This design was run with a modified .lib file in place of the original IHP SG13G2 PDK's. Gate delays, capacitances and power were changed (see the excerpt below), so these are not the results of the original IHP SG13G2. The PDK's .lef, .gds and wire RC files are unchanged.

<file path="config.mk">
export PLATFORM = ihp-sg13g2
export DESIGN_NAME = cpu_controller
export DESIGN_NICKNAME = d
export VERILOG_FILES = /design/src/rtl/cpu_controller.sv
export SDC_FILE = /design/constraint.sdc
export NUM_CORES = 1
export LEC_CHECK = 0
export BUFFER_PORTS_ARGS = -buffer_cell sg13g2_buf_2
export CAP_MARGIN = 20
export CELL_PAD_IN_SITES_DETAIL_PLACEMENT = 0
export CELL_PAD_IN_SITES_GLOBAL_PLACEMENT = 2
export CORE_MARGIN = 20
export CORE_UTILIZATION = 33
export CTS_BUF_LIST = sg13g2_buf_8
export CTS_CLUSTER_DIAMETER = 80
export DETAILED_ROUTE_END_ITERATION = 8
export LIB_FILES = /design/modified/sg13g2_stdcell_typ_1p20V_25C.lib
export PLACE_DENSITY = 0.92
export SYNTH_ARGS = -nofsm -noshare
export SYNTH_HDL_FRONTEND = slang
export SYNTH_SLANG_ARGS = --single-unit
</file>
<file path="constraint.sdc">
create_clock -name clk -period 1.19 [get_ports clk]
set_input_delay 0.238 -clock clk [delete_from_list [all_inputs] [get_ports clk]]
set_output_delay 0.238 -clock clk [all_outputs]
set_load 0.02 [all_outputs]
</file>
<file path="src/rtl/cpu_controller.sv">
// Multi-cycle control unit for the 16-bit datapath: sequences fetch, decode, execute,
// memory and writeback from a latched opcode, with a ready-stalled memory handshake.
module cpu_controller #(
  parameter int unsigned INIT_CYCLES = 2
) (
  input  logic        clk,
  input  logic        reset,
  input  logic [15:0] instr,
  input  logic        mem_ready,
  input  logic        zero_flag,
  output logic        pc_reset,
  output logic        reg_reset,
  output logic        flag_reset,
  output logic        ir_load,
  output logic        pc_inc,
  output logic        pc_load,
  output logic        reg_we,
  output logic [2:0]  alu_op,
  output logic        flag_we,
  output logic        mem_re,
  output logic        mem_we,
  output logic        halted,
  output logic [15:0] retired
);

  localparam int unsigned CntW = (INIT_CYCLES > 1) ? $clog2(INIT_CYCLES) : 1;

  localparam logic [3:0] OpAdd  = 4'h1;
  localparam logic [3:0] OpSub  = 4'h2;
  localparam logic [3:0] OpAnd  = 4'h3;
  localparam logic [3:0] OpOr   = 4'h4;
  localparam logic [3:0] OpLdi  = 4'h5;
  localparam logic [3:0] OpLd   = 4'h6;
  localparam logic [3:0] OpSt   = 4'h7;
  localparam logic [3:0] OpJmp  = 4'h8;
  localparam logic [3:0] OpBeq  = 4'h9;
  localparam logic [3:0] OpHalt = 4'hA;

  localparam logic [2:0] AluAdd  = 3'd0;
  localparam logic [2:0] AluSub  = 3'd1;
  localparam logic [2:0] AluAnd  = 3'd2;
  localparam logic [2:0] AluOr   = 3'd3;
  localparam logic [2:0] AluPass = 3'd4;

  typedef enum logic [2:0] {
    StInit,
    StFetch,
    StDecode,
    StExecute,
    StMem,
    StWriteback,
    StHalted
  } state_e;

  state_e            state_q, state_d;
  logic [3:0]        opcode_q;
  logic [CntW-1:0]   init_cnt_q;
  logic [15:0]       retired_q;
  logic              init_done;
  logic              retire;
  logic              unused_instr;

  // Only the opcode field is consumed here; the operand fields go straight to the datapath IR.
  assign unused_instr = ^instr[11:0];
  assign init_done    = (init_cnt_q == CntW'(INIT_CYCLES - 1));
  assign retired      = retired_q;

  always_comb begin
    state_d    = state_q;
    pc_reset   = 1'b0;
    reg_reset  = 1'b0;
    flag_reset = 1'b0;
    ir_load    = 1'b0;
    pc_inc     = 1'b0;
    pc_load    = 1'b0;
    reg_we     = 1'b0;
    alu_op     = AluAdd;
    flag_we    = 1'b0;
    mem_re     = 1'b0;
    mem_we     = 1'b0;
    halted     = 1'b0;
    unique case (state_q)
      StInit: begin
        pc_reset   = 1'b1;
        reg_reset  = 1'b1;
        flag_reset = 1'b1;
        if (init_done) state_d = StFetch;
      end
      StFetch: begin
        mem_re = 1'b1;
        if (mem_ready) begin
          ir_load = 1'b1;
          pc_inc  = 1'b1;
          state_d = StDecode;
        end
      end
      StDecode: state_d = StExecute;
      StExecute: begin
        state_d = StFetch;
        case (opcode_q)
          OpAdd: begin alu_op = AluAdd; reg_we = 1'b1; flag_we = 1'b1; end
          OpSub: begin alu_op = AluSub; reg_we = 1'b1; flag_we = 1'b1; end
          OpAnd: begin alu_op = AluAnd; reg_we = 1'b1; flag_we = 1'b1; end
          OpOr:  begin alu_op = AluOr;  reg_we = 1'b1; flag_we = 1'b1; end
          OpLdi: begin alu_op = AluPass; reg_we = 1'b1; end
          OpLd, OpSt: state_d = StMem;
          OpJmp:  pc_load = 1'b1;
          OpBeq:  pc_load = zero_flag;
          OpHalt: state_d = StHalted;
          default: ;
        endcase
      end
      StMem: begin
        // Only LD and ST reach this state.
        if (opcode_q == OpLd) mem_re = 1'b1;
        else                  mem_we = 1'b1;
        if (mem_ready) state_d = (opcode_q == OpLd) ? StWriteback : StFetch;
      end
      StWriteback: begin
        reg_we  = 1'b1;
        alu_op  = AluPass;
        state_d = StFetch;
      end
      StHalted: halted = 1'b1;
      default:  state_d = StInit;
    endcase
  end

  assign retire = (state_d == StFetch || state_d == StHalted) &&
                  (state_q == StExecute || state_q == StMem || state_q == StWriteback);

  always_ff @(posedge clk or posedge reset) begin
    if (reset) begin
      state_q    <= StInit;
      opcode_q   <= 4'h0;
      init_cnt_q <= '0;
      retired_q  <= 16'h0000;
    end else begin
      state_q <= state_d;
      if (ir_load) opcode_q <= instr[15:12];
      if (state_q == StInit && !init_done) init_cnt_q <= init_cnt_q + CntW'(1);
      if (retire) retired_q <= retired_q + 16'd1;
    end
  end

endmodule

</file>
<file path="ihp-sg13g2_excerpts/config.mk">
# Some lines of ihp-sg13g2/config.mk
# A value set with ?= is a default, which the design's own settings replace.
export DONT_USE_CELLS += \
sg13g2_lgcp_1 \
sg13g2_sighold \
sg13g2_slgcp_1 \
sg13g2_dfrbp_2
export CORE_MARGIN ?= 17.5
export PLACE_DENSITY ?= 0.65
export MIN_ROUTING_LAYER    ?= Metal2
export MAX_ROUTING_LAYER    ?= Metal5
</file>
<file path="ihp-sg13g2_excerpts/tech.lef">
# Some lines of ihp-sg13g2/lef/sg13g2_tech.lef
LAYER Metal2
  TYPE ROUTING ;
  DIRECTION VERTICAL ;
  PITCH 0.48 ;
  WIDTH 0.20 ;
END Metal2
LAYER Metal3
  TYPE ROUTING ;
  DIRECTION HORIZONTAL ;
  PITCH 0.42 ;
  WIDTH 0.20 ;
END Metal3
LAYER Metal4
  TYPE ROUTING ;
  DIRECTION VERTICAL ;
  PITCH 0.48 ;
  WIDTH 0.20 ;
END Metal4
LAYER Metal5
  TYPE ROUTING ;
  DIRECTION HORIZONTAL ;
  PITCH 0.42 ;
  WIDTH 0.20 ;
END Metal5
# Some lines of ihp-sg13g2/lef/sg13g2_stdcell.lef
SITE CoreSite
  CLASS CORE ;
  SIZE 0.48 BY 3.78 ;
END CoreSite
</file>
<file path="ihp-sg13g2_excerpts/setRC.tcl">
# Some lines of ihp-sg13g2/setRC.tcl
# kohm/um and pF/um, for estimates until the routed wires are extracted.
set_layer_rc -layer Metal2 -resistance 2.53519E-03 -capacitance 1.69121E-04
set_layer_rc -layer Metal3 -resistance 1.54329E-03 -capacitance 1.82832E-04
set_layer_rc -layer Metal4 -resistance 6.31424E-04 -capacitance 1.66454E-04
set_layer_rc -layer Metal5 -resistance 6.84051E-04 -capacitance 8.57431E-05
set_wire_rc -signal -resistance 2.07259E-03 -capacitance 1.73072E-04
set_wire_rc -clock -resistance 2.48603E-03 -capacitance 1.44812E-04
</file>
<file path="ihp-sg13g2_excerpts/modified/cells.lib">
/* modified .lib: these are not the original PDK's values */
/* Excerpt of the modified library that the flow read. It holds, for a selection of cell families,
   the type with the most total area after synthesis of run 1. It also covers part of the worst
   setup path after layout of run 1. Delay tables are given for some arcs of that path, cut to the
   rows and columns near its slews and loads. Of an arc's conditions, only those that set its delay
   on the path are kept. The other tables are samples, cut to their first index points. Everything
   else is left out. */
/* /design/modified/sg13g2_stdcell_typ_1p20V_25C.lib (modified) */
library (sg13g2_stdcell_typ_1p20V_25C) {
  delay_model : table_lookup;
  capacitive_load_unit (1,pf);
  leakage_power_unit : "1pW";
  time_unit : "1ns";
  voltage_unit : "1V";
  nom_voltage : 1.2;
  power_lut_template (POWER_7x7ds1) {
    variable_1 : input_transition_time;
    variable_2 : total_output_net_capacitance;
  }
  lu_table_template (TIMING_DELAY_7x7ds1) {
    variable_1 : input_net_transition;
    variable_2 : total_output_net_capacitance;
  }
  power_lut_template (passive_POWER_7x1ds1) {
    variable_1 : input_transition_time;
  }
  cell (sg13g2_a221oi_1) {
    area : 14.5152;
    cell_leakage_power : 168.906;
    pin (Y) {
      direction : "output";
      function : "!((A1*A2)+(B1*B2)+C1)";
      timing () {
        related_pin : "A1";
        timing_sense : negative_unate;
        timing_type : combinational;
        when : "(A2 * B1 * !B2 * !C1)";
        cell_rise (TIMING_DELAY_7x7ds1) {
          index_1 ("0.0186, 0.0966");
          index_2 ("0.001, 0.0234");
          values ( \
            "0.0790246, 0.227439", \
            "0.100001, 0.249972" \
          );
        }
      }
    }
    pin (A1) {
      direction : "input";
      capacitance : 0.00234357;
    }
    pin (A2) {
      direction : "input";
      capacitance : 0.00237195;
    }
    pin (B1) {
      direction : "input";
      capacitance : 0.00231038;
    }
    pin (B2) {
      direction : "input";
      capacitance : 0.00238627;
    }
    pin (C1) {
      direction : "input";
      capacitance : 0.00225616;
    }
  }
  cell (sg13g2_and2_1) {
    area : 9.072;
    cell_leakage_power : 169.26;
    pin (X) {
      direction : "output";
      function : "(A*B)";
      timing () {
        related_pin : "B";
        timing_sense : positive_unate;
        timing_type : combinational;
        cell_fall (TIMING_DELAY_7x7ds1) {
          index_1 ("0.0186, 0.0966");
          index_2 ("0.001, 0.0234");
          values ( \
            "0.0669748, 0.128582", \
            "0.106129, 0.168969" \
          );
        }
      }
    }
    pin (A) {
      direction : "input";
      capacitance : 0.00180522;
    }
    pin (B) {
      direction : "input";
      capacitance : 0.00180065;
    }
  }
  cell (sg13g2_buf_4) {
    area : 14.5152;
    pin (X) {
      direction : "output";
      function : "A";
      timing () {
        related_pin : "A";
        timing_sense : positive_unate;
        timing_type : combinational;
        cell_fall (TIMING_DELAY_7x7ds1) {
          index_1 ("0.0186, 0.0966");
          index_2 ("0.001, 0.0936, 0.156");
          values ( \
            "0.0543268, 0.110182, 0.140991", \
            "0.0868652, 0.143598, 0.174544" \
          );
        }
      }
    }
    pin (A) {
      direction : "input";
      capacitance : 0.00333193;
    }
  }
  cell (sg13g2_buf_8) {
    area : 23.5872;
    cell_leakage_power : 651.129;
    pin (X) {
      direction : "output";
      function : "A";
    }
    pin (A) {
      direction : "input";
      capacitance : 0.0077092;
    }
  }
  cell (sg13g2_dfrbpq_1) {
    area : 48.9888;
    cell_leakage_power : 643.25;
    pin (Q) {
      direction : "output";
      function : "IQ";
      timing () {
        related_pin : "CLK";
        timing_sense : non_unate;
        timing_type : rising_edge;
        cell_fall (TIMING_DELAY_7x7ds1) {
          index_1 ("0.0186, 0.0966, 0.174");
          index_2 ("0.001, 0.0234");
          values ( \
            "0.126514, 0.171477", \
            "0.157353, 0.202419", \
            "0.178085, 0.223128" \
          );
        }
      }
    }
    pin (CLK) {
      direction : "input";
      capacitance : 0.00290816;
      internal_power () {
        rise_power (passive_POWER_7x1ds1) {
          index_1 ("0.0186, 0.0966");
          values ( \
            "0.0115991, 0.0111935" \
          );
        }
      }
    }
    pin (D) {
      direction : "input";
      capacitance : 0.0014906;
    }
    pin (RESET_B) {
      direction : "input";
      capacitance : 0.00534099;
    }
    ff (IQ,IQN) {
      clear : "RESET_B'";
      clocked_on : "CLK";
      next_state : "D";
    }
  }
  cell (sg13g2_inv_1) {
    area : 5.4432;
    cell_leakage_power : 63.0032;
    pin (Y) {
      direction : "output";
      function : "!(A)";
      timing () {
        related_pin : "A";
        timing_sense : negative_unate;
        timing_type : combinational;
        cell_rise (TIMING_DELAY_7x7ds1) {
          index_1 ("0.0186, 0.0966");
          index_2 ("0.001, 0.0234, 0.039");
          values ( \
            "0.01748, 0.0721624, 0.108916", \
            "0.0338584, 0.108272, 0.146491" \
          );
        }
      }
    }
    pin (A) {
      direction : "input";
      capacitance : 0.00266673;
    }
  }
  cell (sg13g2_mux2_1) {
    area : 18.144;
    cell_leakage_power : 184.754;
    pin (X) {
      direction : "output";
      function : "(!S*A0)+(S*A1)";
      timing () {
        related_pin : "A0";
        timing_sense : positive_unate;
        timing_type : combinational;
        cell_rise (TIMING_DELAY_7x7ds1) {
          index_1 ("0.0186, 0.0966");
          index_2 ("0.001, 0.0234, 0.039");
          values ( \
            "0.0668757, 0.126655, 0.16423", \
            "0.0969375, 0.156998, 0.194655" \
          );
        }
      }
    }
    pin (A0) {
      direction : "input";
      capacitance : 0.00222444;
    }
    pin (A1) {
      direction : "input";
      capacitance : 0.00230769;
    }
    pin (S) {
      direction : "input";
      capacitance : 0.00404025;
    }
  }
  cell (sg13g2_nand2b_1) {
    area : 9.072;
    cell_leakage_power : 114.47;
    pin (Y) {
      direction : "output";
      function : "!(!A_N*B)";
      timing () {
        related_pin : "A_N";
        timing_sense : positive_unate;
        timing_type : combinational;
        cell_rise (TIMING_DELAY_7x7ds1) {
          index_1 ("0.0186, 0.0966");
          index_2 ("0.001, 0.0234, 0.039");
          values ( \
            "0.0546944, 0.123441, 0.169138", \
            "0.0897132, 0.159059, 0.204953" \
          );
        }
      }
    }
    pin (A_N) {
      direction : "input";
      capacitance : 0.00170406;
    }
    pin (B) {
      direction : "input";
      capacitance : 0.00229928;
    }
  }
  cell (sg13g2_nor3_1) {
    area : 9.072;
    cell_leakage_power : 130.265;
    pin (Y) {
      direction : "output";
      function : "!(A+B+C)";
      timing () {
        related_pin : "A";
        timing_sense : negative_unate;
        timing_type : combinational;
        cell_rise (TIMING_DELAY_7x7ds1) {
          index_1 ("0.0186, 0.0966, 0.174");
          index_2 ("0.001, 0.0234, 0.039");
          values ( \
            "0.0767666, 0.275602, 0.412142", \
            "0.10234, 0.302984, 0.439952", \
            "0.117871, 0.324683, 0.461865" \
          );
        }
      }
      internal_power () {
        related_pin : "C";
        rise_power (POWER_7x7ds1) {
          index_1 ("0.0186, 0.0966, 0.174");
          index_2 ("0.001, 0.0234, 0.039");
          values ( \
            "0.0041062, 0.00455788, 0.00454898", \
            "0.00391959, 0.00426132, 0.00428217", \
            "0.00408238, 0.00418424, 0.00420589" \
          );
        }
      }
    }
    pin (A) {
      direction : "input";
      capacitance : 0.0027701;
    }
    pin (B) {
      direction : "input";
      capacitance : 0.00278048;
    }
    pin (C) {
      direction : "input";
      capacitance : 0.00266686;
    }
  }
  cell (sg13g2_o21ai_1) {
    area : 9.072;
    cell_leakage_power : 160.833;
    pin (Y) {
      direction : "output";
      function : "!((A1+A2)*B1)";
      timing () {
        related_pin : "A1";
        timing_sense : negative_unate;
        timing_type : combinational;
        cell_rise (TIMING_DELAY_7x7ds1) {
          index_1 ("0.0186, 0.0966");
          index_2 ("0.001, 0.0234");
          values ( \
            "0.0621626, 0.207973", \
            "0.0886739, 0.23811" \
          );
        }
      }
    }
    pin (A1) {
      direction : "input";
      capacitance : 0.00306811;
    }
    pin (A2) {
      direction : "input";
      capacitance : 0.00303995;
    }
    pin (B1) {
      direction : "input";
      capacitance : 0.00292076;
    }
  }
  cell (sg13g2_or2_1) {
    area : 9.072;
    cell_leakage_power : 175.789;
    pin (X) {
      direction : "output";
      function : "(A+B)";
      timing () {
        related_pin : "A";
        timing_sense : positive_unate;
        timing_type : combinational;
        cell_rise (TIMING_DELAY_7x7ds1) {
          index_1 ("0.0186, 0.0966");
          index_2 ("0.001, 0.0234, 0.039");
          values ( \
            "0.0360747, 0.0782982, 0.106095", \
            "0.0598595, 0.102418, 0.130249" \
          );
        }
      }
    }
    pin (A) {
      direction : "input";
      capacitance : 0.0017775;
    }
    pin (B) {
      direction : "input";
      capacitance : 0.00165393;
    }
  }
  cell (sg13g2_xor2_1) {
    area : 14.5152;
    cell_leakage_power : 262.44;
    pin (X) {
      direction : "output";
      function : "(A^B)";
      timing () {
        related_pin : "B";
        timing_sense : positive_unate;
        timing_type : combinational;
        when : "!A";
        cell_rise (TIMING_DELAY_7x7ds1) {
          index_1 ("0.0966, 0.174");
          index_2 ("0.001, 0.0234");
          values ( \
            "0.079632, 0.177627", \
            "0.095601, 0.193653" \
          );
        }
      }
      internal_power () {
        related_pin : "B";
        rise_power (POWER_7x7ds1) {
          index_1 ("0.0186, 0.0966, 0.174");
          index_2 ("0.001, 0.0234, 0.039");
          values ( \
            "0.00690204, 0.00649535, 0.0062851", \
            "0.00622517, 0.00617125, 0.0060354", \
            "0.00607399, 0.00609456, 0.00599486" \
          );
        }
      }
    }
    pin (A) {
      direction : "input";
      capacitance : 0.0042515;
    }
    pin (B) {
      direction : "input";
      capacitance : 0.00380035;
    }
  }
}
</file>
(results with the modified .lib)
# Yosys cells after proc, flatten, opt, wreduce, memory -nomap -nowiden
# Index checks and enable logic that the tools add are counted.
[word_totals]
register_bits = 24
inputBits = 20
output_inout_bits = 30
word_cells = 56
[classes]
n_addsub = 2
eq_ne = 18
mux = 22
n_reduce_logical = 10
[ops]
columns = ["op", "count"]
rows = [
  ["$pmux W3 S7", 1],
  ["$add A16 B1 Y16 const B", 1],
  ["$eq A4 B3 Y1 const B", 4],
  ["$eq A3 B3 Y1 const B", 4],
  ["$eq A4 B4 Y1 const B", 3],
  ["$mux W3", 4],
  ["$pmux W3 S2", 2],
  ["$pmux W3 S4", 1],
  ["$mux W1", 11],
  ["$eq A4 B2 Y1 const B", 2],
  ["$eq A3 B1 Y1 const B", 2],
  ["$eq A3 B2 Y1 const B", 2],
  ["$pmux W1 S2", 3],
  ["$reduce_or A5 Y1", 1],
  ["$eq A4 B1 Y1 const B", 1],
  ["$reduce_or A4 Y1", 1],
  ["$logic_not A3 Y1", 1],
  ["$logic_or A1 B1 Y1", 3],
  ["$logic_and A1 B1 Y1", 2],
  ["$reduce_or A2 Y1", 1],
  ["$add A1 B1 Y1 const B", 1],
  ["$logic_not A1 Y1", 1],
]

# Depth between registers and ports, before layout
# Gate-level depths: netlist of run 1.
[depth]
depth_word = 7
ltp_mapped = 8
ltp_nobuf = 6

# Worst setup path after synthesis of run 1
# No wires, ideal clock.
[synth_timing]
path_type = "reg-to-output"
start = "reg state_q[0]"
end = "out reg_we"
arrival_time_ps = 784
required_ps = 952
slack_ps = 168
stages_incl_launch_ff = 7
path_cell_list = "dfrbpq_1 nor2b_2 nand2_2 nor2_1 nand4_1 nand2_1 or2_1"
[synth_between]
elab_chain_len = 2
elab_cells_between_ends = 3
cone_classes = "eq/ne: 2; mux: 1"
[synth_lines]
columns = ["element", "line", "text"]
rows = [
  ["from (decl)", "55", "state_e state_q, state_d;"],
  ["from (signal assigned)", "134", "state_q <= StInit;"],
  ["from (signal assigned)", "139", "state_q <= state_d;"],
  ["$eq A3 B3 Y1 or $eq A3 B2 Y1 (tied branches)", "82", "unique case (state_q)"],
  ["$pmux W1 S2 *", "82", ""],
  ["to (decl)", "17", "output logic reg_we,"],
]
# Every way passes the cells marked *; elsewhere a longest branch is shown, timed or not.

# Final worst setup path of run 1
[layout_timing]
start = "reg state_q[0]"
end = "reg retired_q[8], in the netlist retired[8]"
[layout_between]
elab_chain_len = 5
elab_cells_between_ends = 17
cone_classes = "eq/ne: 8; mux: 4; reduce/logical: 5"
[layout_lines]
columns = ["element", "line", "text"]
rows = [
  ["$eq A3 B3 Y1, or another cell as far along", "82", ""],
  ["$pmux W3 S7", "82", ""],
  ["$eq A3 B1 Y1 or $eq A3 B3 Y1 (tied branches)", "129", "assign retire = (state_d == StFetch || state_d == StHalted) &&"],
  ["$logic_or A1 B1 Y1", "129", ""],
  ["$logic_and A1 B1 Y1 *", "129", ""],
  ["to (signal assigned)", "142", "if (retire) retired_q <= retired_q + 16'd1;"],
  ["to (decl)", "58", "logic [15:0] retired_q;"],
]
# Marked as above.
# A chain may end at the register's enable or synchronous reset.

# The excerpt's cells in the synthesized netlist of run 1
[synth_cells_by_type]
columns = ["cell", "count", "total_area_um2"]
rows = [
  ["dfrbpq_1", 24, 1175.7],
  ["xor2_1", 12, 174.2],
  ["nor3_1", 9, 81.6],
  ["nand2b_1", 8, 72.6],
  ["mux2_1", 3, 54.4],
  ["buf_8", 2, 47.2],
  ["buf_4", 3, 43.5],
  ["inv_1", 8, 43.5],
  ["and2_1", 4, 36.3],
  ["o21ai_1", 4, 36.3],
  ["a221oi_1", 2, 29.0],
  ["or2_1", 2, 18.1],
  ["other types (18)", 67, 656.8],
  ["total", 148, 2469.4],
]

# Slew, load and delay along the final worst setup path of run 1
# With extracted wires. A load is pins plus wire; the timer also models wire resistance, so a delay can differ from the table's value at that load.
[layout_launch]
path_type = "reg-to-reg"
launch_clk_at_ns = 0.1191
[layout_arcs]
columns = ["cell", "arc", "edges", "input_wire_delay_ns", "input_slew_ns", "fanout", "load_pF", "cell_delay_ns"]
rows = [
  ["dfrbpq_1", "CLK to Q", "rise to fall", 0.0000, 0.0234, 4, 0.0155, 0.1574],
  ["nor2b_2", "B_N to Y", "fall to fall", 0.0002, 0.0456, 2, 0.0077, 0.0916],
  ["buf_1", "A to X", "fall to fall", 0.0000, 0.0318, 3, 0.0124, 0.0751],
  ["and2_1", "B to X", "fall to fall", 0.0002, 0.0409, 1, 0.0031, 0.0840],
  ["a221oi_1", "A1 to Y", "fall to rise", 0.0000, 0.0235, 2, 0.0123, 0.1552],
  ["a21oi_2", "A1 to Y", "rise to fall", 0.0002, 0.1578, 8, 0.0322, 0.1210],
  ["buf_4", "A to X", "fall to fall", 0.0004, 0.0954, 7, 0.0297, 0.1037],
  ["nor3_1", "A to Y", "fall to rise", 0.0003, 0.0332, 1, 0.0058, 0.1240],
  ["xor2_1", "B to X", "rise to rise", 0.0000, 0.1178, 1, 0.0031, 0.0933],
]
[layout_path_end]
arrival_time_ns = 1.1256
required_ns = 1.2117
slack_ns = 0.0861

(results with the modified .lib)
==> metrics.csv, run 1 <==
metric,value,unit
Final Max Slew Viols,0,
ant diodes,0,
skew final,0.001691,ns
Metal4 wire len,14,µm
worst hold path type,flop to flop,
design area,2950,µm²
CTS tree,done,
yosys warns,1,
compound-gate portion of the synthesized area,0.05803,
critical path cell sequence,nor2b_2 -> buf_1 -> and2_1 -> a221oi_1 -> a21oi_2 -> buf_4 -> nor3_1 -> xor2_1,
Final Setup Violations,0,
Max clock buf depth,2,
syn_area_per_cell,16.69,µm²
H-Tree Depth,2,
first-pass GRT wire length,6825,µm
Post-CTS Resized,0,
"most common cell after layout, fill and taps aside",buf_2,
PwrDens,1104,nW/µm²
post-synthesis net count,168,
DP HPWL,3663,µm
global route overflow,0,
Chip Width,126.5,µm
vias,1093,
hold slack,0.2098,ns
area of the multi-input gates,1123,µm²
max-fanout violation count,0,
share of cells above drive strength 1,0.2350,
most frequent cells in the layout,"buf_2 (38), dfrbpq_1 (24), buf_1 (18), xor2_1 (12), nor2_1 (11)",
Row Count,22,
DR WL Metal3,2320,µm
Post-Synthesis Cells,148,
Pre-antenna DRT Iters,4,
CP max stage cell,dfrbpq_1,
Leakage,316.9,nW
"Top FF cell, synth",dfrbpq_1,
critical path required time,1.21,ns
Fmax,905.9,MHz
mux contribution to synthesized area,0.02204,
Max stage delay on crit path,0.16,ns
post-DR wirelength/cell,22.46,µm
crit start category,flop,
largest cells by area after synthesis,"dfrbpq_1 (48%), xor2_1 (7.1%), xnor2_1 (3.5%)",
Register Area,1176,µm²
clock sinks,24,
Worst EP arrival,1.13,ns
height of the die,126.5,µm
Well Taps,0,
largest net degree at the start of global routing,9,
setup ws final,0.08608,ns
Starting Density,0.3456,
total wire length,4492,µm
GP Congestion,0.5332,
Setup WS pre-CTS,0.06742,ns
wl on Metal2,2157,µm
CP Capture Type,flop,
drc violations,0,
period utilization,0.9277,
Max VDD drop,5.598,mV
Hold Buf Count CTS,0,
Rel. slew slack,0.9208,
Max Cap Viol,0,
Hold Fails Final Rpt,0,
gr usage total,0.03959,
IO buf count,37,
nets,222,
minimum clock period,1.104,ns
vias in the first global route,1117,
Root Driver,buf_8,
Post-Syn Area,2469,µm²
"Clk pin slew, worst setup/hold paths",0.02,ns
IO Pins,50,
share of Yosys cell area claimed by the top area cell type,0.4761,
Die ar.,16000,µm²
Tightest Pin Transition,0.1987,ns
Layout fillers,468,
initial antenna violation count,0,
#FFs+latches synth,24,
Via density,5.465,
crit path max fanout,8,
post-synthesis sequential area ratio,0.4761,
DP Area,2825,µm²
setup TNS,0,ns
"Power, Total",3.256,mW
Detail Route Antenna Nets,0,
status,finished clean,
post-synth top area cell,dfrbpq_1,
largest family of logic cells by synthesized area,simple AND/OR/NAND/NOR gates,
XOR/XNOR Fraction of Synth Area,0.1058,
Initial DRC Count,57,
Inserted Clock Buffers,5,
total core area,7145,µm²
RSZ-0062 raised after global routing,yes,
Simple-Gate Fraction of Synth Area,0.2689,
Worst-Skew Late Latency,0.12,ns
synth unique cells,30,
Layout area overhead,19.47,%
crit path kind,flop to flop,
setup bufs post-CTS,0,
[cell type report]
type | instances | share of cell area
Sequential cell | 24 | 0.3985
Multi-Input combinational cell | 106 | 0.3807
Timing Repair Buffer | 57 | 0.1661
Clock buffer | 5 | 0.03998
Inverter | 8 | 0.01476
[per-stage QoR]
step	utilization	std cells
2_1_floorplan	-	148
3_3_place_gp	0.3954	194
3_5_place_dp	0.3954	194
4_1_cts	0.4119	199
5_1_grt	0.4129	200
6_report	0.4129	200
[Yosys cell counts, types with 2 or more instances]
master    number
nand3b_1       4
mux2_1         3
xor2_1        12
buf_4          3
a21oi_1        3
xnor2_1        6
dfrbpq_1      24
nand2_1        8
nand2b_1       8
nor2_1        11
or2_1          2
nand3_1        7
and2_1         4
a21o_1         2
buf_8          2
nor4_1         6
buf_1          5
nor2b_1        7
inv_1          8
a221oi_1       2
nor3_1         9
o21ai_1        4
[worst max-delay path: cells and delay by family, from the launching register on]
family                    cells  cell delay (ns)
AOI/OAI and AO/OA             2             0.28
xor gates and xnor gates      1             0.09
buffers and inverters         2             0.18
DFF                           1             0.16
and+or+nand+nor               3             0.29
[registers in the layout, indices dropped and copies added, names as in the netlist]
name / flops
retired: 16
init_cnt_q: 1
opcode_q: 4
state_q: 3
[kinds of logic after synthesis]
kind of cell / count (synthesis)
muxes: 3
buffers and inverters: 18
xor gates and xnor gates: 18
DFF: 24
and+or+nand+nor: 72
AOI/OAI and AO/OA: 13
[routing by layer]
layer | vias to the layer above | part of all wire | GRT usage
Metal1 | 622 | - | -
Metal2 | 467 | 0.48 | 0.08792
Metal3 | 4 | 0.52 | 0.07207
Metal4 | 0 | 0.0031 | 0
Metal5 | - | 0 | 0
[power by group]
group | switching (mW) | internal [mW]
Sequential | 0.0929 | 1.40
Combinational | 0.614 | 0.624
Clock | 0.185 | 0.341
[path summary, 6_finish.rpt]
check,cells after the start,from,endpoint,slack (ns)
worst min register to register,1,retired[15],retired[15],0.21
max in group asynchronous,3,reset,retired[7],0.54
worst min-delay path,1,retired[15],retired[15],0.21
worst max-delay path,8,state_q[0],retired[8],0.09
min in group asynchronous,2,reset,opcode_q[2],0.41
worst max register to register,8,state_q[0],retired[8],0.09
Note: power is estimated with default switching activity, not from simulation.
==> run 2, diff against run 1 <==
Settings changed: BUFFER_PORTS_ARGS -buffer_cell sg13g2_buf_2 to -buffer_cell sg13g2_buf_4.
(results with the modified .lib)
==> run 2 against run 1 <==
Sequential share of layout area fell by 3.0 points; largest cell class unchanged; critical path type is now flop to output pin; die area is the same; global-route usage up 0.36 points.
==> metrics.csv, run 2 (synthesis gave the netlist of run 1 again) <==
metric,value,unit,change
hold slack,0.2146,ns,was 0.2098 ns
worst hold start,retired[15],,unchanged
Max clock buf depth,2,,unchanged
CP max stage cell,dfrbpq_1,,unchanged
Row Count,22,,unchanged
setup ws final,0.07765,ns,was 0.08608 ns
Well Taps,0,,unchanged
drc violations,0,,unchanged
Tightest Pin Transition,0.2323,ns,was 0.1987 ns
PwrDens,1064,nW/µm²,was 1104 nW/µm²
nets,227,,was 222
post-DR wirelength/cell,23.92,µm,was 22.46 µm
ant diodes,0,,unchanged
Fmax,899.0,MHz,was 905.9 MHz
crit start category,flop,,unchanged
height of the die,126.5,µm,unchanged
Final Setup Violations,0,,unchanged
Worst-Skew Late Latency,0.12,ns,about the same
setup TNS,0,ns,unchanged
share of cells above drive strength 1,0.2341,,was 0.2350
Hold Fails Final Rpt,0,,unchanged
CTS tree,done,,unchanged
Worst EP arrival,0.87,ns,was 1.13 ns
Layout area overhead,29.17,%,was 19.47%
Top Family by Delay on Critical Path,simple AND/OR/NAND/NOR gates,,unchanged
IO buf count,37,,unchanged
Detail Route Antenna Nets,0,,unchanged
status,finished clean,,unchanged
final cell count without fillers,205,,was 200
Leakage,305.4,nW,was 316.9 nW
skew final,0.001517,ns,was 0.001691 ns
critical path required time,0.95,ns,was 1.21 ns
"Clk pin slew, worst setup/hold paths",0.02,ns,about the same
"Power, Total",3.393,mW,was 3.256 mW
DP Area,3025,µm²,was 2825 µm²
Worst Hold Endpoint,retired[15],,unchanged
initial antenna violation count,0,,unchanged
clock sinks,24,,unchanged
max reg flops,16,,unchanged
IO Pins,50,,unchanged
Max Cap Viol,0,,unchanged
max-fanout violation count,0,,unchanged
Worst Path Buf+Inv,1,,was 2
crit path max fanout,3,,was 8
design area,3190,µm²,was 2950 µm²
global route overflow,0,,unchanged
CP Capture Type,output pin,,was flop
"most common cell after layout, fill and taps aside",buf_4,,was buf_2
vias in the first global route,1189,,"was 1,117"
DP HPWL,4018,µm,was 3663 µm
Rel. slew slack,0.9074,,was 0.9208
worst hold path type,flop to flop,,unchanged
Via density,5.668,,was 5.465
total core area,7145,µm²,unchanged
minimum clock period,1.112,ns,was 1.104 ns
Worst Reg2Reg Path Length in Cells,8,,unchanged
GP Congestion,0.5346,,was 0.5332
worst hold path stage count,1,,unchanged
Setup WS pre-CTS,0.03239,ns,was 0.06742 ns
most frequent cells in the layout,"buf_4 (38), dfrbpq_1 (24), buf_1 (22), xor2_1 (12), nor2_1 (11)",,"was buf_2 (38), dfrbpq_1 (24), buf_1 (18), xor2_1 (12), nor2_1 (11)"
Starting Density,0.3456,,unchanged
Max VDD drop,5.835,mV,was 5.598 mV
Final Max Slew Viols,0,,unchanged
vias,1162,,"was 1,093"
Pre-antenna DRT Iters,4,,unchanged
gr usage total,0.04319,,was 0.03959
Max stage delay on crit path,0.15,ns,was 0.16 ns
Chip Width,126.5,µm,unchanged
first-pass GRT wire length,7480,µm,was 6825 µm
H-Tree Depth,2,,unchanged
Hold Buf Count CTS,0,,unchanged
critical path cell sequence,nor2b_2 -> nand2_2 -> nor2_1 -> nand4_1 -> nand2_1 -> or2_1 -> buf_4,,was nor2b_2 -> buf_1 -> and2_1 -> a221oi_1 -> a21oi_2 -> buf_4 -> nor3_1 -> xor2_1
period utilization,0.9348,,was 0.9277
Inst Count DP,195,,was 194
largest net degree at the start of global routing,9,,unchanged
flop-to-flop setup slack,0.11,ns,was 0.09 ns
crit path kind,flop to output pin,,was flop to flop
Inserted Clock Buffers,5,,unchanged
Root Driver,buf_8,,unchanged
reg2reg start,state_q[2],,was state_q[0]
worst reg2reg endpoint,retired[7],,was retired[8]
total wire length,4903,µm,was 4492 µm
Die ar.,16000,µm²,unchanged
Initial DRC Count,55,,was 57
fin util,0.4464,,was 0.4129
-- run 2: cell types whose count changed in the layout (fill, tap and decap cells not counted), sizes merged --
cell,before,now
buf,62,67
-- run 2: layout make-up --
class,instances,area (µm²)
clock buffer,5,117.9
fill,449,3955
inverter,8,43.55
multi-input combinational,106,1123
sequential,24,1176
timing repair buffer,62,729.4
-- run 2: power by group --
group / internal, mW / switching [mW] / total, mW
Sequential: 1.40 / 0.0925 / 1.49
Combinational: 0.736 / 0.639 / 1.38
Clock: 0.341 / 0.187 / 0.528
-- run 2: worst max path at each step --
stage,slack [ns],cells past startpoint,startpoint,to
after floorplan,0.17,6,state_q[0],reg_we
after CTS,0.04,7,state_q[0],reg_we
after global placement,0.07,7,mem_ready,retired[15]
after detailed placement,0.03,8,mem_ready,retired[11]
after global routing,-0.003,8,retired[3],retired[11]
final,0.08,7,state_q[0],reg_we
-- run 2: timing repair --
item	CTS	global route
pin swaps	1	3
resized for setup	0	1
endpoints found under the setup margin	1	8
setup buffers	2	3
-- run 2: per-layer routing --
metal   GRT usage  vias to the layer above  wire (µm)  share of wire
Metal1          -                      627          -              -
Metal2     0.1002                      527       2450           0.50
Metal3    0.07544                        8       2420           0.49
Metal4          0                        0         32         0.0065
Metal5          0                        -          0              0
==> run 3, diff against run 2 <==
==> constraint.sdc (replaced) <==
create_clock -name clk -period 1.19 [get_ports clk]
set_input_delay 0.357 -clock clk [delete_from_list [all_inputs] [get_ports clk]]
set_output_delay 0.357 -clock clk [all_outputs]
set_load 0.02 [all_outputs]
(results with the modified .lib)
==> run 3 against run 2 <==
Final area grew 2.2%; die area is the same; hold slack gained 0.0026 ns; worst setup slack lost 0.047 ns; via count shrank 1.5%; register-to-register slack is essentially flat.
==> metrics.csv, run 3 (synthesis gave the netlist of run 1 again) <==
metric,value,unit,change
status,finished clean,,unchanged
Die ar.,16000,µm²,unchanged
DP HPWL,3916,µm,was 4018 µm
crit start category,flop,,unchanged
Worst Reg2Reg Path Length in Cells,7,,was 8
total wire length,4915,µm,was 4903 µm
Max VDD drop,5.216,mV,was 5.835 mV
Layout area overhead,32.04,%,was 29.17%
design area,3260,µm²,was 3190 µm²
Fmax,862.6,MHz,was 899.0 MHz
Inst Count DP,196,,was 195
Tightest Pin Transition,0.2265,ns,was 0.2323 ns
area of the multi-input gates,1179,µm²,was 1123 µm²
drc violations,0,,unchanged
clock sinks,24,,unchanged
H-Tree Depth,2,,unchanged
nets,225,,was 227
Max Cap Viol,0,,unchanged
worst hold path stage count,1,,unchanged
final cell count without fillers,203,,was 205
Via density,5.635,,was 5.668
Max stage delay on crit path,0.15,ns,about the same
Leakage,306.2,nW,was 305.4 nW
CTS tree,done,,unchanged
Layout fillers,419,,was 449
crit path max fanout,2,,was 3
Hold Fails Final Rpt,0,,unchanged
minimum clock period,1.159,ns,was 1.112 ns
vias in the first global route,1211,,"was 1,189"
gr usage total,0.04261,,was 0.04319
fin util,0.4563,,was 0.4464
Root Driver,buf_8,,unchanged
GP Congestion,0.5363,,was 0.5346
IO Pins,50,,unchanged
CP Capture Type,output pin,,unchanged
Max clock buf depth,2,,unchanged
skew final,0.001640,ns,was 0.001517 ns
Worst path most repeated cell,nand2_2,,
largest net degree at the start of global routing,9,,unchanged
Inserted Clock Buffers,5,,unchanged
initial antenna violation count,0,,unchanged
Worst-Skew Late Latency,0.12,ns,about the same
Top Family by Delay on Critical Path,simple AND/OR/NAND/NOR gates,,unchanged
DP Area,3048,µm²,was 3025 µm²
height of the die,126.5,µm,unchanged
"most common cell after layout, fill and taps aside",buf_4,,unchanged
Worst Path Buf+Inv,1,,unchanged
post-DR wirelength/cell,24.21,µm,was 23.92 µm
share of cells above drive strength 1,0.3005,,was 0.2341
PwrDens,1080,nW/µm²,was 1064 nW/µm²
Pre-antenna DRT Iters,4,,unchanged
Starting Density,0.3456,,unchanged
first-pass GRT wire length,7581,µm,was 7480 µm
period utilization,0.9742,,was 0.9348
crit path kind,flop to output pin,,unchanged
critical path cell sequence,nor2b_2 -> nand2_2 -> nor2_2 -> nand4_1 -> nand2_2 -> or2_1 -> buf_8,,was nor2b_2 -> nand2_2 -> nor2_1 -> nand4_1 -> nand2_1 -> or2_1 -> buf_4
Setup WS pre-CTS,-0.01329,ns,was 0.03239 ns
Worst EP arrival,0.80,ns,was 0.87 ns
worst hold path type,flop to flop,,unchanged
"Clk pin slew, worst setup/hold paths",0.02,ns,about the same
Critical Path Stages,7,,unchanged
global route overflow,0,,unchanged
most frequent cells in the layout,"buf_4 (39), dfrbpq_1 (24), buf_1 (15), xor2_1 (12), nor2_1 (9)",,"was buf_4 (38), dfrbpq_1 (24), buf_1 (22), xor2_1 (12), nor2_1 (11)"
setup ws final,0.03069,ns,was 0.07765 ns
Register Area,1176,µm²,unchanged
total core area,7145,µm²,unchanged
max reg flops,16,,unchanged
"Power, Total",3.521,mW,was 3.393 mW
Final Setup Violations,0,,unchanged
Initial DRC Count,46,,was 55
Final Max Slew Viols,0,,unchanged
RSZ-0062 raised after global routing,yes,,
CP max stage cell,dfrbpq_1,,unchanged
Chip Width,126.5,µm,unchanged
vias,1144,,"was 1,162"
ant diodes,0,,unchanged
Rel. slew slack,0.9097,,was 0.9074
max-fanout violation count,0,,unchanged
Row Count,22,,unchanged
critical path required time,0.83,ns,was 0.95 ns
Detail Route Antenna Nets,0,,unchanged
IO buf count,37,,unchanged
Well Taps,0,,unchanged
run 3: changes by cell type in the layout (fill, tap and decap cells not counted), moves of 2 or more:
cell    before  now
buf_1       22   15
buf_2        2    5
nor2_1      11    9
nor2_2       0    2
nor4_1       6    3
nor4_2       0    3
run 3: final timing paths:
path / to / slack [ns] / from
hold / removal: retired[15] / 0.22 / retired[15]
setup / recovery: reg_we / 0.03 / state_q[0]
setup reg to reg: retired[14] / 0.10 / retired[2]
min in group asynchronous: retired[8] / 0.44 / reset
hold reg to reg: retired[15] / 0.22 / retired[15]
max in group asynchronous: opcode_q[2] / 0.51 / reset
run 3: layer usage:
metal	part of all wire	wire length [µm]	GRT usage	vias up
Metal5	0	0	0	-
Metal4	0.0020	10	0	0
Metal3	0.48	2376	0.07364	4
Metal2	0.51	2528	0.09988	518
Metal1	-	-	-	622
run 3: cell type report:
cell class / count / area share
clock buffers: 5 / 0.03617
flip-flops and latches: 24 / 0.3606
repair buffers: 60 / 0.2282
inverters: 8 / 0.01336
multi-input cells: 106 / 0.3617
run 3: timing repair:
| action | CTS | global route |
|---|---|---|
| endpoints found under the setup margin | 5 | 12 |
| hold buffers | 0 | 0 |
| gates resized for setup | 2 | 13 |
| cloned | 0 | 0 |
| pin swaps | 2 | 2 |
| setup buffers | 1 | 1 |
run 3: where the power goes:
| part | switching (mW) | internal, mW |
|---|---|---|
| Sequential | 0.111 | 1.40 |
| Clock | 0.193 | 0.341 |
| Combinational | 0.669 | 0.810 |
run 3: per-stage QoR:
stage	hold WS [ns]	setup TNS, ns
3_3_place_gp	0.2103	-0.003501
4_1_cts	0.2197	0
5_1_grt	0.2242	-0.03542
3_5_place_dp	0.2148	-0.02063
2_1_floorplan	0.2151	0
6_report	0.2172	0
run 3: worst reg2reg max path, stage by stage (launching register included):
cell	delay (ns)
dfrbpq_1	0.18
and4_1	0.20
nand2_1	0.08
nor2_1	0.07
nand3_1	0.11
buf_4	0.10
nor4_1	0.16
xor2_1	0.10
